File: src/rtl/watch_btn_ctrl.sv
// Watch push-button front end: synchronises five raw buttons, qualifies presses by hold
// time, arbitrates by fixed priority and emits single-cycle command pulses and confirm LEDs.
module watch_btn_ctrl #(
  parameter int unsigned HOLD_CYCLES   = 15_000_000,
  parameter int unsigned REPEAT_CYCLES = 10_000_000,
  parameter bit          REPEAT_EN     = 1'b1
) (
  input  logic clk,
  input  logic reset,
  input  logic btn_clear,
  input  logic btn_mode,
  input  logic btn_shift,
  input  logic btn_inc,
  input  logic btn_ss,
  output logic cmd_clear,
  output logic cmd_mode,
  output logic cmd_shift,
  output logic cmd_inc,
  output logic cmd_ss,
  output logic mode_conf,
  output logic shift_conf,
  output logic busy
);

  typedef enum logic [1:0] {IDLE, QUAL, HELD, WAIT_REL} state_t;

  // Button index doubles as priority rank: lower index wins.
  localparam logic [2:0] IDX_MODE  = 3'd1;
  localparam logic [2:0] IDX_SHIFT = 3'd2;
  localparam logic [2:0] IDX_INC   = 3'd3;

  localparam logic [31:0] HOLD_LIM   = 32'(HOLD_CYCLES);
  localparam logic [31:0] REPEAT_LIM = 32'(REPEAT_CYCLES - 1);

  state_t      state;
  logic [4:0]  raw, s1, s2, cmd;
  logic [2:0]  owner, first_idx;
  logic [31:0] cnt;
  logic        own_high;

  assign raw      = {btn_ss, btn_inc, btn_shift, btn_mode, btn_clear};
  assign own_high = s2[owner];

  // NOTE: every always_comb output gets a default first so no path leaves it unassigned
  // and a latch can never be inferred.
  always_comb begin
    first_idx = 3'd0;
    for (int i = 4; i >= 0; i--) begin
      if (s2[i]) first_idx = 3'(i);
    end
  end

  // NOTE: all sequential state uses non-blocking assignments so every register samples
  // the pre-edge values, independent of statement order.
  always_ff @(posedge clk) begin
    if (!reset) begin
      s1         <= '0;
      s2         <= '0;
      cmd        <= '0;
      owner      <= '0;
      cnt        <= '0;
      state      <= IDLE;
      busy       <= 1'b0;
      mode_conf  <= 1'b0;
      shift_conf <= 1'b0;
    end else begin
      s1  <= raw;
      s2  <= s1;
      cmd <= '0;
      case (state)
        IDLE: begin
          if (|s2) begin
            owner <= first_idx;
            cnt   <= 32'd1;
            state <= QUAL;
            busy  <= 1'b1;
          end
        end
        QUAL: begin
          if (!own_high) begin
            cnt   <= '0;
            state <= IDLE;
            busy  <= 1'b0;
          end else if (cnt == HOLD_LIM) begin
            cmd   <= 5'b00001 << owner;
            cnt   <= '0;
            state <= HELD;
            if (owner == IDX_MODE)  mode_conf  <= 1'b1;
            if (owner == IDX_SHIFT) shift_conf <= 1'b1;
          end else begin
            cnt <= cnt + 32'd1;
          end
        end
        HELD: begin
          if (!own_high) begin
            state <= WAIT_REL;
          end else if (REPEAT_EN && owner == IDX_INC) begin
            // Pulse on the edge the count would reach the period, keeping exact spacing.
            if (cnt == REPEAT_LIM) begin
              cmd <= 5'b01000;
              cnt <= '0;
            end else begin
              cnt <= cnt + 32'd1;
            end
          end
        end
        WAIT_REL: begin
          if (s2 == 5'b0) begin
            cnt        <= '0;
            state      <= IDLE;
            busy       <= 1'b0;
            mode_conf  <= 1'b0;
            shift_conf <= 1'b0;
          end
        end
        default: state <= IDLE;
      endcase
    end
  end

  assign cmd_clear = cmd[0];
  assign cmd_mode  = cmd[1];
  assign cmd_shift = cmd[2];
  assign cmd_inc   = cmd[3];
  assign cmd_ss    = cmd[4];

endmodule
File: config.mk
export PLATFORM = asap7
export DESIGN_NAME = watch_btn_ctrl
export DESIGN_NICKNAME = d
export VERILOG_FILES = /design/src/rtl/watch_btn_ctrl.sv
export SDC_FILE = /design/constraint.sdc
export NUM_CORES = 1
export LEC_CHECK = 0
export BUFFER_PORTS_ARGS = -buffer_cell BUFx2_ASAP7_75t_R
export CORE_MARGIN = 0.75
export CORE_UTILIZATION = 50
export CORNER = WC
export CTS_CLUSTER_SIZE = 25
export DETAILED_ROUTE_END_ITERATION = 10
export GPL_TIMING_DRIVEN = 1
export PLACE_DENSITY = 0.69
export SYNTH_ARGS = -nofsm -noshare
export SYNTH_HDL_FRONTEND = slang
export SYNTH_SLANG_ARGS = --single-unit
File: constraint.sdc
# times in ps, capacitances in fF
create_clock -name clk -period 720 [get_ports clk]
set_clock_uncertainty 10 [all_clocks]
set_input_delay 72 -clock clk [delete_from_list [all_inputs] [get_ports clk]]
set_output_delay 72 -clock clk [all_outputs]
set_load 0.5 [all_outputs]
; ---- Word-level counts from Yosys, hierarchy flattened
; Index checks and enable logic that the tools add are counted.
[classes]
eq_ne = 19
reduce_logical = 11
order_cmp = 1
n_shift = 1
add_sub_neg = 1
muxes = 39
[ops]
columns = operator, count
row1 = two-way mux 32 bit, 7
row2 = case mux 32 bit (4 select lines), 1
row3 = == test 32 x 24 -> 1 bit (second input constant), 2
row4 = adder 32 x 1 -> 32 bit (second input constant), 1
row5 = != test 2 bit (second input constant), 10
row6 = two-way mux 3 bit, 5
row7 = two-way mux 4 bit, 3
row8 = AND reduction 4 bit, 3
row9 = two-way mux 1 bit, 10
row10 = two-way mux 2 bit, 5
row11 = two-way mux 5 bit, 2
row12 = case mux 5 bit (2 select lines), 1
row13 = AND reduction 5 bit, 2
row14 = case mux 2 bit (4 select lines), 1
row15 = == test 3 x 2 -> 1 bit (second input constant), 2
row16 = logical NOT 5 bit, 1
row17 = OR reduction 5 bit, 1
row18 = left shift 1 x 3 -> 5 bit (first input constant), 1
row19 = == test 2 bit (second input constant), 2
row20 = < comparator 3 x 4 -> 1 bit (second input constant), 1
row21 = case mux 1 bit (2 select lines), 2
row22 = binary-select mux 1 bit (select 3 bit), 1
row23 = == test 3 x 1 -> 1 bit (second input constant), 1
row24 = != test 3 bit (second input constant), 1
row25 = 6 further kinds, 6
[totals]
elab_cells = 81
register_bits = 55
out_inout_bits = 8

; ---- Depth between registers and ports, before layout
; Gate-level depths: netlist of the first run.
[depth]
word_depth = 5
depth_mapped = 9
mapped_depth_nobuf = 7

; ---- Least setup slack after synthesis of the first run
; Ideal clock, no wire load.
[synth_path]
kind = register to register
from = register cnt[0]
to = register cnt[18]
arrival_time_ps = 563.2
n_path_buf = 0
path_slack_ps = 119.3
path_stages_with_launch = 8
path_cell_list = DFFHQNx1 > OR3x1 > OR5x1 > OR3x1 > OR5x1 > OR5x1 > XNOR2x1 > AND2x4
[synth_between]
elab_chain_cells = 5
word_cells_on_any_way = 9
[synth_rtl]
columns = element, line
row1 = start: declaration, 38  ; logic [31:0] cnt;
row2 = start signal: assignment, 91  ; cnt <= cnt + 32'd1;
row3 = start signal: assignment, 103  ; cnt <= cnt + 32'd1;
row4 = adder 32 x 1 -> 32 bit / == test 32 x 24 -> 1 bit (equally long branches), "91, 103, 99"
row5 = two-way mux 32 bit, 99  ; if (cnt == REPEAT_LIM) begin
row6 = two-way mux 32 bit, 97  ; end else if (REPEAT_EN && owner == IDX_INC) begin
row7 = two-way mux 32 bit, 95  ; if (!own_high) begin
row8 = case mux 32 bit (4 select lines) *, 70  ; case (state)
; Mark *: on every way between the ends. The rest lies on a longest branch, timed or not. The select of a mux whose other input is x is not followed.
; A chain may end at the register's enable or synchronous reset.

; ---- Final worst setup path of the first run
; Ends and elaborated chain as after synthesis.

==> qor.txt, run 1 <==
Status: finished, final reports clean
P_leak: 0.591 uW
Initial Util: 51.9%
Register area share after synthesis: 37.7%
Root Driver: BUFx2
Peak supply drop: 835 uV
GP Congestion: 0.544
IO Count: 15
CTS buffer count: 5
Arrival @ worst endpoint: 706 ps
Syn Nets: 349
Synth area leader: DFFHQNx1
Port Buffer Count: 14
Clock-pin slew on the worst setup and hold paths: 85 ps
Die area: 115 um2
Count of final setup violators: 0
Fin crit share: 89.3%
Int Pwr: 86.3 uW
Drt total wl: 687 um
Setup ws final: 76.9 ps
Remaining DRCs: 0
Synth Flop Type: DFFHQNx1
Worst skew pair latency: 93 ps
WS Path Type: register to register
CP Capture Type: register
Critical Path Source Type: register
Ratio of cells with drive above 1 in the final layout: 33.0%
Vias per inst: 6.98
Synth Register Bits: 55
Sequential Power Share: 61.5%
CTS tree: built
Clock sinks: 55
Switching Share: 28.2%
Final hold vios: 0
Largest net degree at the start of global routing: 40
Iteration-0 DRC Markers: 99
Total number of vias: 2,939
Die Y: 10.7 um
HPWL Detailed: 484 um
Placeable Area: 81.8 um2
Nets: 361
Fmax: 1.55 GHz
Commonest cells in the netlist: DFFHQNx1, INVx1, AND2x2
Die width: 10.7 um
Register area: 16.0 um2
Most common cell in the netlist: DFFHQNx1
Synth cell types: 31
Area delta synth->final: 7.41%
Antenna Cells: 0
Routed WL per cell: 1.63 um
Synthesized area: 42.5 um2
Relative slew slack: 37.5%
WP data required: 783 ps
Area of the multi-input gates: 23.2 um2
GRT Total Usage: 7.68%
Vias in the first global route: 2,640
H-tree depth: 2
Switching power: 34.1 uW
Crit Path Max Fanout: 6
CTS resizes: 0
Detail Route Antenna Nets: 0
Yosys top cell area share: 37.7%
RSZ-0062 raised after global routing: false
Top cells by area, synth: DFFHQNx1, OA21x2, AND2x2
Cell Pwr Density: 2650 nW/um2
Comb power frac: 11.0%
Gr ovfl total: 0
Drt pass-1 iters: 2
Max-slew violations: 0
Clock share of power: 27.5%
Yosys warns: 1
Bufs on Longest Clock Path: 2
Async SR Flop Fraction: 0%
Synthesized area per cell: 0.124 um2
Max-cap violations: 0
First-pass GRT wire length: 1150 um
Reg2Reg Setup Slack: 77 ps
Fillers: 426
Minimum clock period: 643 ps
Measured slew at the worst slew-check pin: 200 ps
Post-Syn Instances: 342
Setup TNS: 0 ps
Worst slack, placed: 94.9 ps
Worst Hold Class: input pin to register
Num rows: 33
## metal layers
layer	GRT usage, %	vias to the layer above	routed length [um]
M1	-	1215	-
M2	19.1	1579	302
M4	1.77	12	44
M5	1.65	0	12
M3	14.8	133	327
M6	0	0	0
M7	0	-	0
## worst max-delay path, cell delays in order (launching register included)
cell and delay [ps]:
DFFHQNx1 121, OR3x1 74, OR5x1 98, OR3x1 71, OR5x1 106, OR5x1 88, XNOR2x1 24, AND2x4 30
## sequential cells by signal, indices dropped and copies added (netlist names)
signal and cells:
busy 1, cmd 5, cnt 32, mode_conf 1, owner 3, s1 5, s2 5, shift_conf 1
state 2
## power by group through the flow
| stage | sequential, uW | combinational, uW | clock [uW] |
|---|---|---|---|
| after global routing | 74.7 | 14.0 | 36.0 |
| after floorplan | 76.4 | 12.6 | 0 |
| after detailed placement | 77.2 | 12.5 | 0 |
| after CTS | 74.5 | 12.9 | 34.0 |
| final | 74.4 | 13.3 | 33.3 |
| after global placement | 77.2 | 12.4 | 0 |
## final timing paths
check | startpoint | endpoint | depth (start not counted)
worst max-delay path | cnt[0] | cnt[18] | 7
worst min-delay path | btn_inc | s1[3] | 4
worst max register to register | cnt[0] | cnt[18] | 7
worst min register to register | s1[2] | s2[2] | 1
## logic make-up after synthesis
kind of cell | share of synthesized area (%)
AND/OR/NAND/NOR | 36.0
XOR/XNOR | 4.56
buffers and inverters | 7.69
AO/OA/AOI/OAI | 14.0
flip-flops | 37.7
## layout make-up
class                   count  area share, %
clock buffers               5          0.799
clock inverters             3           1.18
inverters                  37           3.55
multi-input cells         228           50.8
flip-flops and latches     55           35.1
well taps                  66           4.22
repair buffers             27           4.31
## metrics by stage
step | utilization [%] | area, um2 | power [uW] | std cells | hold slack [ps]
finish | 55.8 | 45.6 | 121 | 421 | 34.0
global route | 55.8 | 45.6 | 125 | 421 | 24.1
CTS | 55.3 | 45.3 | 121 | 416 | 4.94
detailed placement | 53.8 | 44.0 | 89.7 | 403 | 62.6
global placement | 53.8 | 44.0 | 89.6 | 403 | 62.2
floorplan | - | 42.5 | 89.0 | 342 | 61.7
## placed cells by master (no fill, tap or decap)
master and instances:
AND3x1 16, DFFHQNx1 55, INVx1 37, AO21x1 4, NOR3x1 1, AOI211x1 1, OA21x2 28, OA22x2 1
OAI22x1 1, OAI21x1 7, INVx5 1, NOR2x1 24, AND2x4 1, AND4x1 20, XNOR2x2 2, CKINVDCx5p33 1
INVx6 1, AO221x1 1, XNOR2x1 1, AND2x2 30, OR3x1 23, AND5x1 12, OR5x1 4, OA211x2 6
XOR2x2 9, OR4x1 15, AO22x1 1, NAND2x1 11, AOI21x1 2, AO32x1 1, BUFx2 32, OR2x2 5
AOI22x1 1
## repair_timing
action	in CTS	in global routing
setup buffers	0	0
hold endpoints to repair	5	5
setup endpoints to repair	0	0
hold buffers	5	5
Note: power is estimated with default switching activity, not from simulation.
==> inputs of run 2 (changes only) <==
SLEW_MARGIN = 10   (was unset)
clock period = 670 ps   (was 720 ps; I/O delays follow)
==> run 2 against run 1 <==
  * Global-route usage up 0.074 points
  * Power is 18% higher
  * Sequential power up 7.3%
  * Design area rose by 1.8%
  * Critical path depth stayed put
  * Worst hold slack worse by 4.5 ps
  * Register-to-register slack worse by 23 ps
  * Setup slack got worse by 23 ps
  * First-iteration DRC count increased by 6.1%
  * Count of clock-buffer cells in the layout is 1 higher
  * Via count decreased by 0.14%
  * Critical path type unchanged
  * Critical endpoint unchanged
==> qor.txt, run 2 (same netlist as run 1, synthesis figures left out) <==
GP Congestion: 0.548 (was 0.544)
GRT Total Usage: 7.75% (was 7.68%)
CTS buffer count: 5 (unchanged)
Routed WL per cell: 1.65 um (was 1.63 um)
IO Count: 15 (unchanged)
CTS resizes: 0 (unchanged)
Minimum clock period: 616 ps (was 643 ps)
Slowest CP cell: OR5x1 (was DFFHQNx1)
Drt total wl: 705 um (was 687 um)
P_leak: 0.608 uW (was 0.591 uW)
Placeable Area: 81.8 um2 (unchanged)
Initial Util: 51.9% (unchanged)
Max-cap violations: 0 (unchanged)
Max-slew violations: 0 (unchanged)
CP most frequent cell: OR5x1 (unchanged)
Worst slack, placed: 72.5 ps (was 94.9 ps)
M4 wire length: 45 um (was 44 um)
Cts hold-fix bufs: 5 (unchanged)
Largest net degree at the start of global routing: 40 (unchanged)
Worst skew pair latency: 93 ps (about the same)
HPWL Detailed: 500 um (was 484 um)
Vias per inst: 6.87 (was 6.98)
Post-CTS setup buffers: 0 (unchanged)
Setup ws final: 54.3 ps (was 76.9 ps)
Status: finished, final reports clean (unchanged)
CTS tree: built (unchanged)
Fmax: 1.62 GHz (was 1.55 GHz)
Relative slew slack: 37.8% (was 37.5%)
Gr ovfl total: 0 (unchanged)
Cell Pwr Density: 3060 nW/um2 (was 2650 nW/um2)
H-tree depth: 2 (unchanged)
Detail Route Antenna Nets: 0 (unchanged)
Critical Path Max Stage Delay: 106 ps (was 121 ps)
Setup TNS: 0 ps (unchanged)
Most frequent cells in the layout: DFFHQNx1, BUFx2, INVx1, AND2x2, OA21x2 (was DFFHQNx1, INVx1, BUFx2, AND2x2, OA21x2)
Max reg flops: 32 (unchanged)
Remaining DRCs: 0 (unchanged)
WL M2: 313 um (was 302 um)
First-pass GRT wire length: 1170 um (was 1150 um)
Iteration-0 DRC Markers: 105 (was 99)
Most flops, register: cnt (unchanged)
Count of final setup violators: 0 (unchanged)
Num rows: 33 (unchanged)
Die width: 10.7 um (unchanged)
CP Capture Type: register (unchanged)
Total number of vias: 2,935 (was 2,939)
Drt pass-1 iters: 4 (was 2)
Worst Hold Class: input pin to register (unchanged)
Arrival @ worst endpoint: 679 ps (was 706 ps)
RSZ-0062 raised after global routing: false (unchanged)
Critical Path Source Type: register (unchanged)
Fin crit share: 91.9% (was 89.3%)
Root Driver: BUFx2 (unchanged)
Crit Path Max Fanout: 6 (unchanged)
Clock-pin slew on the worst setup and hold paths: 87 ps (was 85 ps)
Ratio of cells with drive above 1 in the final layout: 34.1% (was 33.0%)
Area delta synth->final: 9.30% (was 7.41%)
Measured slew at the worst slew-check pin: 199 ps (was 200 ps)
Die area: 115 um2 (unchanged)
WS Path Type: register to register (unchanged)
Vias in the first global route: 2,589 (was 2,640)
Peak supply drop: 1050 uV (was 835 uV)
Final hold vios: 0 (unchanged)
Die Y: 10.7 um (unchanged)
Port Buffer Count: 14 (unchanged)
Total length of routed M3 wires: 333 um (was 327 um)
WP data required: 734 ps (was 783 ps)
Bufs on Longest Clock Path: 2 (unchanged)
Antenna Cells: 0 (unchanged)
Nets: 367 (was 361)
Clock sinks: 55 (unchanged)
CP Cell Sequence: OR3x1 > OR5x1 > OR3x1 > OR5x1 > OR5x1 > XNOR2x1 > AND2x4 (unchanged)
Commonest non-fill, non-tap cell in the layout: DFFHQNx1 (unchanged)
## run 2: cell types whose count changed in the layout (fill, tap and decap cells not counted), sizes merged
cell  before  now
BUF       32   39
INV       39   38
## run 2: layer usage
| metal | global-route usage [%] | part of all wire, % |
|---|---|---|
| M2 | 19.8 | 44 |
| M3 | 14.6 | 47 |
| M4 | 1.77 | 6.4 |
| M5 | 1.54 | 1.8 |
| M6 | 0 | 0 |
| M7 | 0 | 0 |
## run 2: worst max-delay path, delay by kind of cell (launching register included)
family        cells  cell delay (ps)
simple gates      6              462
flops             1              101
xor+xnor          1               23
## run 2: final timing paths
path	start	to	cells past startpoint	slack, ps
setup / recovery	cnt[2]	cnt[18]	7	54
hold / removal	btn_ss	s1[4]	4	30
setup reg to reg	cnt[2]	cnt[18]	7	54
hold reg to reg	s1[1]	s2[1]	1	59
## run 2: per-stage QoR
step | std cells | instance area [um2] | total power (uW) | utilization, % | hold slack, ps
after detailed placement | 409 | 44.4 | 96.9 | 54.3 | 62.5
after global routing | 427 | 46.4 | 146 | 56.8 | 21.0
after CTS | 422 | 46.1 | 143 | 56.3 | 0.184
after floorplan | 342 | 42.5 | 95.6 | - | 61.7
after global placement | 409 | 44.4 | 96.7 | 54.3 | 61.9
final | 427 | 46.4 | 142 | 56.8 | 29.5
## run 2: power breakdown
part	total, uW	internal [uW]	leakage [uW]	switching, uW
registers	79.8	77.9	0.142	1.78
logic	14.9	6.06	0.447	8.38
clock network	47.5	20.2	0.0191	27.2
## run 2: final cells by class
type | count | area (um2)
well taps | 66 | 1.92
multi-input cells | 228 | 23.2
clock inverters | 2 | 0.467
clock buffers | 6 | 0.802
fillers | 442 | 35.4
flip-flops and latches | 55 | 16.0
repair buffers | 33 | 2.41
inverters | 37 | 1.62
==> inputs of run 3 (changes only) <==
CORE_UTILIZATION = 55   (was 50)
HOLD_SLACK_MARGIN = 2.0   (was unset)
PLACE_DENSITY = 0.75   (was 0.69)
==> run 3 against run 2 <==
  * Combinational power barely moved
  * Worst hold slack worse by 2.7 ps
  * Critical path depth is the same
  * Global-route usage is 0.30 points higher
  * Register-to-register slack got worse by 27 ps
  * Non-clock buffer count is 2 lower
  * Routed wire length is 2.4% lower
  * Via count grew 2.1%
  * Critical endpoint unchanged
  * Largest cell class unchanged
==> qor.txt, run 3 (same netlist as run 1, synthesis figures left out) <==
Worst Hold Class: input pin to register (unchanged)
Arrival @ worst endpoint: 706 ps (was 679 ps)
Routed WL per cell: 1.63 um (was 1.65 um)
Gr ovfl total: 0 (unchanged)
Most flops, register: cnt (unchanged)
R2R cell count: 7 (unchanged)
CTS tree: built (unchanged)
Peak supply drop: 1020 uV (was 1050 uV)
Placeable Area: 75.6 um2 (was 81.8 um2)
Drt pass-1 iters: 4 (unchanged)
Total number of vias: 2,996 (was 2,935)
Critical Path Max Stage Delay: 119 ps (was 106 ps)
Setup TNS: 0 ps (unchanged)
Crit Path Max Fanout: 6 (unchanged)
CP Capture Type: register (unchanged)
Max-slew violations: 0 (unchanged)
Area delta synth->final: 8.82% (was 9.30%)
Hold-critical path endpoint: s1[2] (was s1[4])
Commonest non-fill, non-tap cell in the layout: DFFHQNx1 (unchanged)
Cell Pwr Density: 3080 nW/um2 (was 3060 nW/um2)
Total length of routed M3 wires: 327 um (was 333 um)
WP data required: 734 ps (about the same)
Minimum clock period: 642 ps (was 616 ps)
Fin crit share: 95.9% (was 91.9%)
Hold path startpoint: btn_shift (was btn_ss)
CTS resizes: 0 (unchanged)
HPWL Detailed: 479 um (was 500 um)
Die Y: 10.3 um (was 10.7 um)
Count of final setup violators: 0 (unchanged)
Worst skew pair latency: 94 ps (was 93 ps)
Remaining DRCs: 0 (unchanged)
Critical Path Source Type: register (unchanged)
Bufs on Longest Clock Path: 2 (unchanged)
Clock sinks: 55 (unchanged)
Die width: 10.3 um (was 10.7 um)
WS Path Type: register to register (unchanged)
Area of the multi-input gates: 23.2 um2 (unchanged)
RSZ-0062 raised after global routing: false (unchanged)
Root Driver: BUFx2 (unchanged)
H-tree depth: 2 (unchanged)
Num rows: 32 (was 33)
Most frequent cells in the layout: DFFHQNx1, INVx1, BUFx2, AND2x2, OA21x2 (was DFFHQNx1, BUFx2, INVx1, AND2x2, OA21x2)
Drt total wl: 688 um (was 705 um)
IO Count: 15 (unchanged)
First element of the critical path: cnt[2] (unchanged)
Largest net degree at the start of global routing: 40 (unchanged)
Vias in the first global route: 2,656 (was 2,589)
M4 wire length: 49 um (was 45 um)
Crit path max-delay family: simple AND/OR/NAND/NOR gates (unchanged)
GRT Total Usage: 8.05% (was 7.75%)
Slowest CP cell: DFFHQNx1 (was OR5x1)
CTS buffer count: 5 (unchanged)
Status: finished, final reports clean (unchanged)
CP most frequent cell: OR5x1 (unchanged)
Critical path depth: 7 (unchanged)
Detail Route Antenna Nets: 0 (unchanged)
Bufs and invs on worst path: 0 (unchanged)
CP Cell Sequence: OR3x1 > OR5x1 > OR3x1 > OR5x1 > OR5x1 > XNOR2x1 > AND2x4 (unchanged)
GP Congestion: 0.540 (was 0.548)
Setup ws final: 27.6 ps (was 54.3 ps)
WL M2: 301 um (was 313 um)
Antenna Cells: 0 (unchanged)
Reg-to-Reg Start: cnt[2] (unchanged)
Initial Util: 56.2% (was 51.9%)
Vias per inst: 7.08 (was 6.87)
Measured slew at the worst slew-check pin: 199 ps (about the same)
Max-cap violations: 0 (unchanged)
Reg2reg end: cnt[18] (unchanged)
Reg2Reg Setup Slack: 28 ps (was 54 ps)
P_leak: 0.605 uW (was 0.608 uW)
Clock-pin slew on the worst setup and hold paths: 89 ps (was 87 ps)
Final hold vios: 0 (unchanged)
Ratio of cells with drive above 1 in the final layout: 33.7% (was 34.1%)
Worst slack, placed: 47.7 ps (was 72.5 ps)
Port Buffer Count: 14 (unchanged)
Die area: 106 um2 (was 115 um2)
Max reg flops: 32 (unchanged)
Nets: 365 (was 367)
Fillers: 409 (was 442)
Fmax: 1.56 GHz (was 1.62 GHz)
Iteration-0 DRC Markers: 74 (was 105)
First-pass GRT wire length: 1160 um (was 1170 um)
Hold path cells: 4 (unchanged)
Register area: 16.0 um2 (unchanged)
Relative slew slack: 37.7% (was 37.8%)
[run 3: timing repair]
| action | CTS | global route |
|---|---|---|
| setup buffers | 0 | 0 |
| hold buffers | 10 | 0 |
| endpoints found under the hold margin | 5 | 0 |
[run 3: how the worst max path moves through the flow]
stage               to
2_1_floorplan  cnt[18]
3_3_place_gp   cnt[18]
3_5_place_dp   cnt[18]
4_1_cts        cnt[18]
5_1_grt        cnt[18]
6_report       cnt[18]
[run 3: worst min-delay path, cell delays in order]
cell    delay [ps]
BUFx2           23
BUFx2           26
BUFx2           26
AND2x2          27
[run 3: final cells by class]
cell class | instances | share of cell area [%]
tap | 64 | 4.04
sequential | 55 | 34.7
clock inverter | 2 | 1.01
inverter | 37 | 3.50
multi-input combinational | 228 | 50.1
timing repair buffer | 31 | 4.89
clock buffer | 6 | 1.73
[run 3: layer usage]
metal / share of wire, % / GRT usage [%] / vias up
M7: 0 / 0 / -
M6: 0 / 0 / 0
M5: 1.5 / 1.37 / 0
M4: 7.1 / 1.80 / 12
M3: 48 / 16.0 / 149
M2: 44 / 19.8 / 1611
M1: - / - / 1224
[run 3: report_power, final]
part           switching [uW]  internal, uW  leakage [uW]
sequential               1.78          77.9         0.142
clock                    27.4          20.2        0.0191
combinational            8.30          6.05         0.444
[run 3: through the flow]
step | cell area [um2] | total power, uW | hold WS, ps | cells | utilization, %
CTS | 46.2 | 143 | 26.5 | 423 | 61.2
floorplan | 42.5 | 95.6 | 61.7 | 342 | -
detailed placement | 44.2 | 96.8 | 62.1 | 405 | 58.5
global placement | 44.2 | 96.7 | 61.7 | 405 | 58.5
finish | 46.2 | 142 | 26.8 | 423 | 61.2
global route | 46.2 | 145 | 21.9 | 423 | 61.2
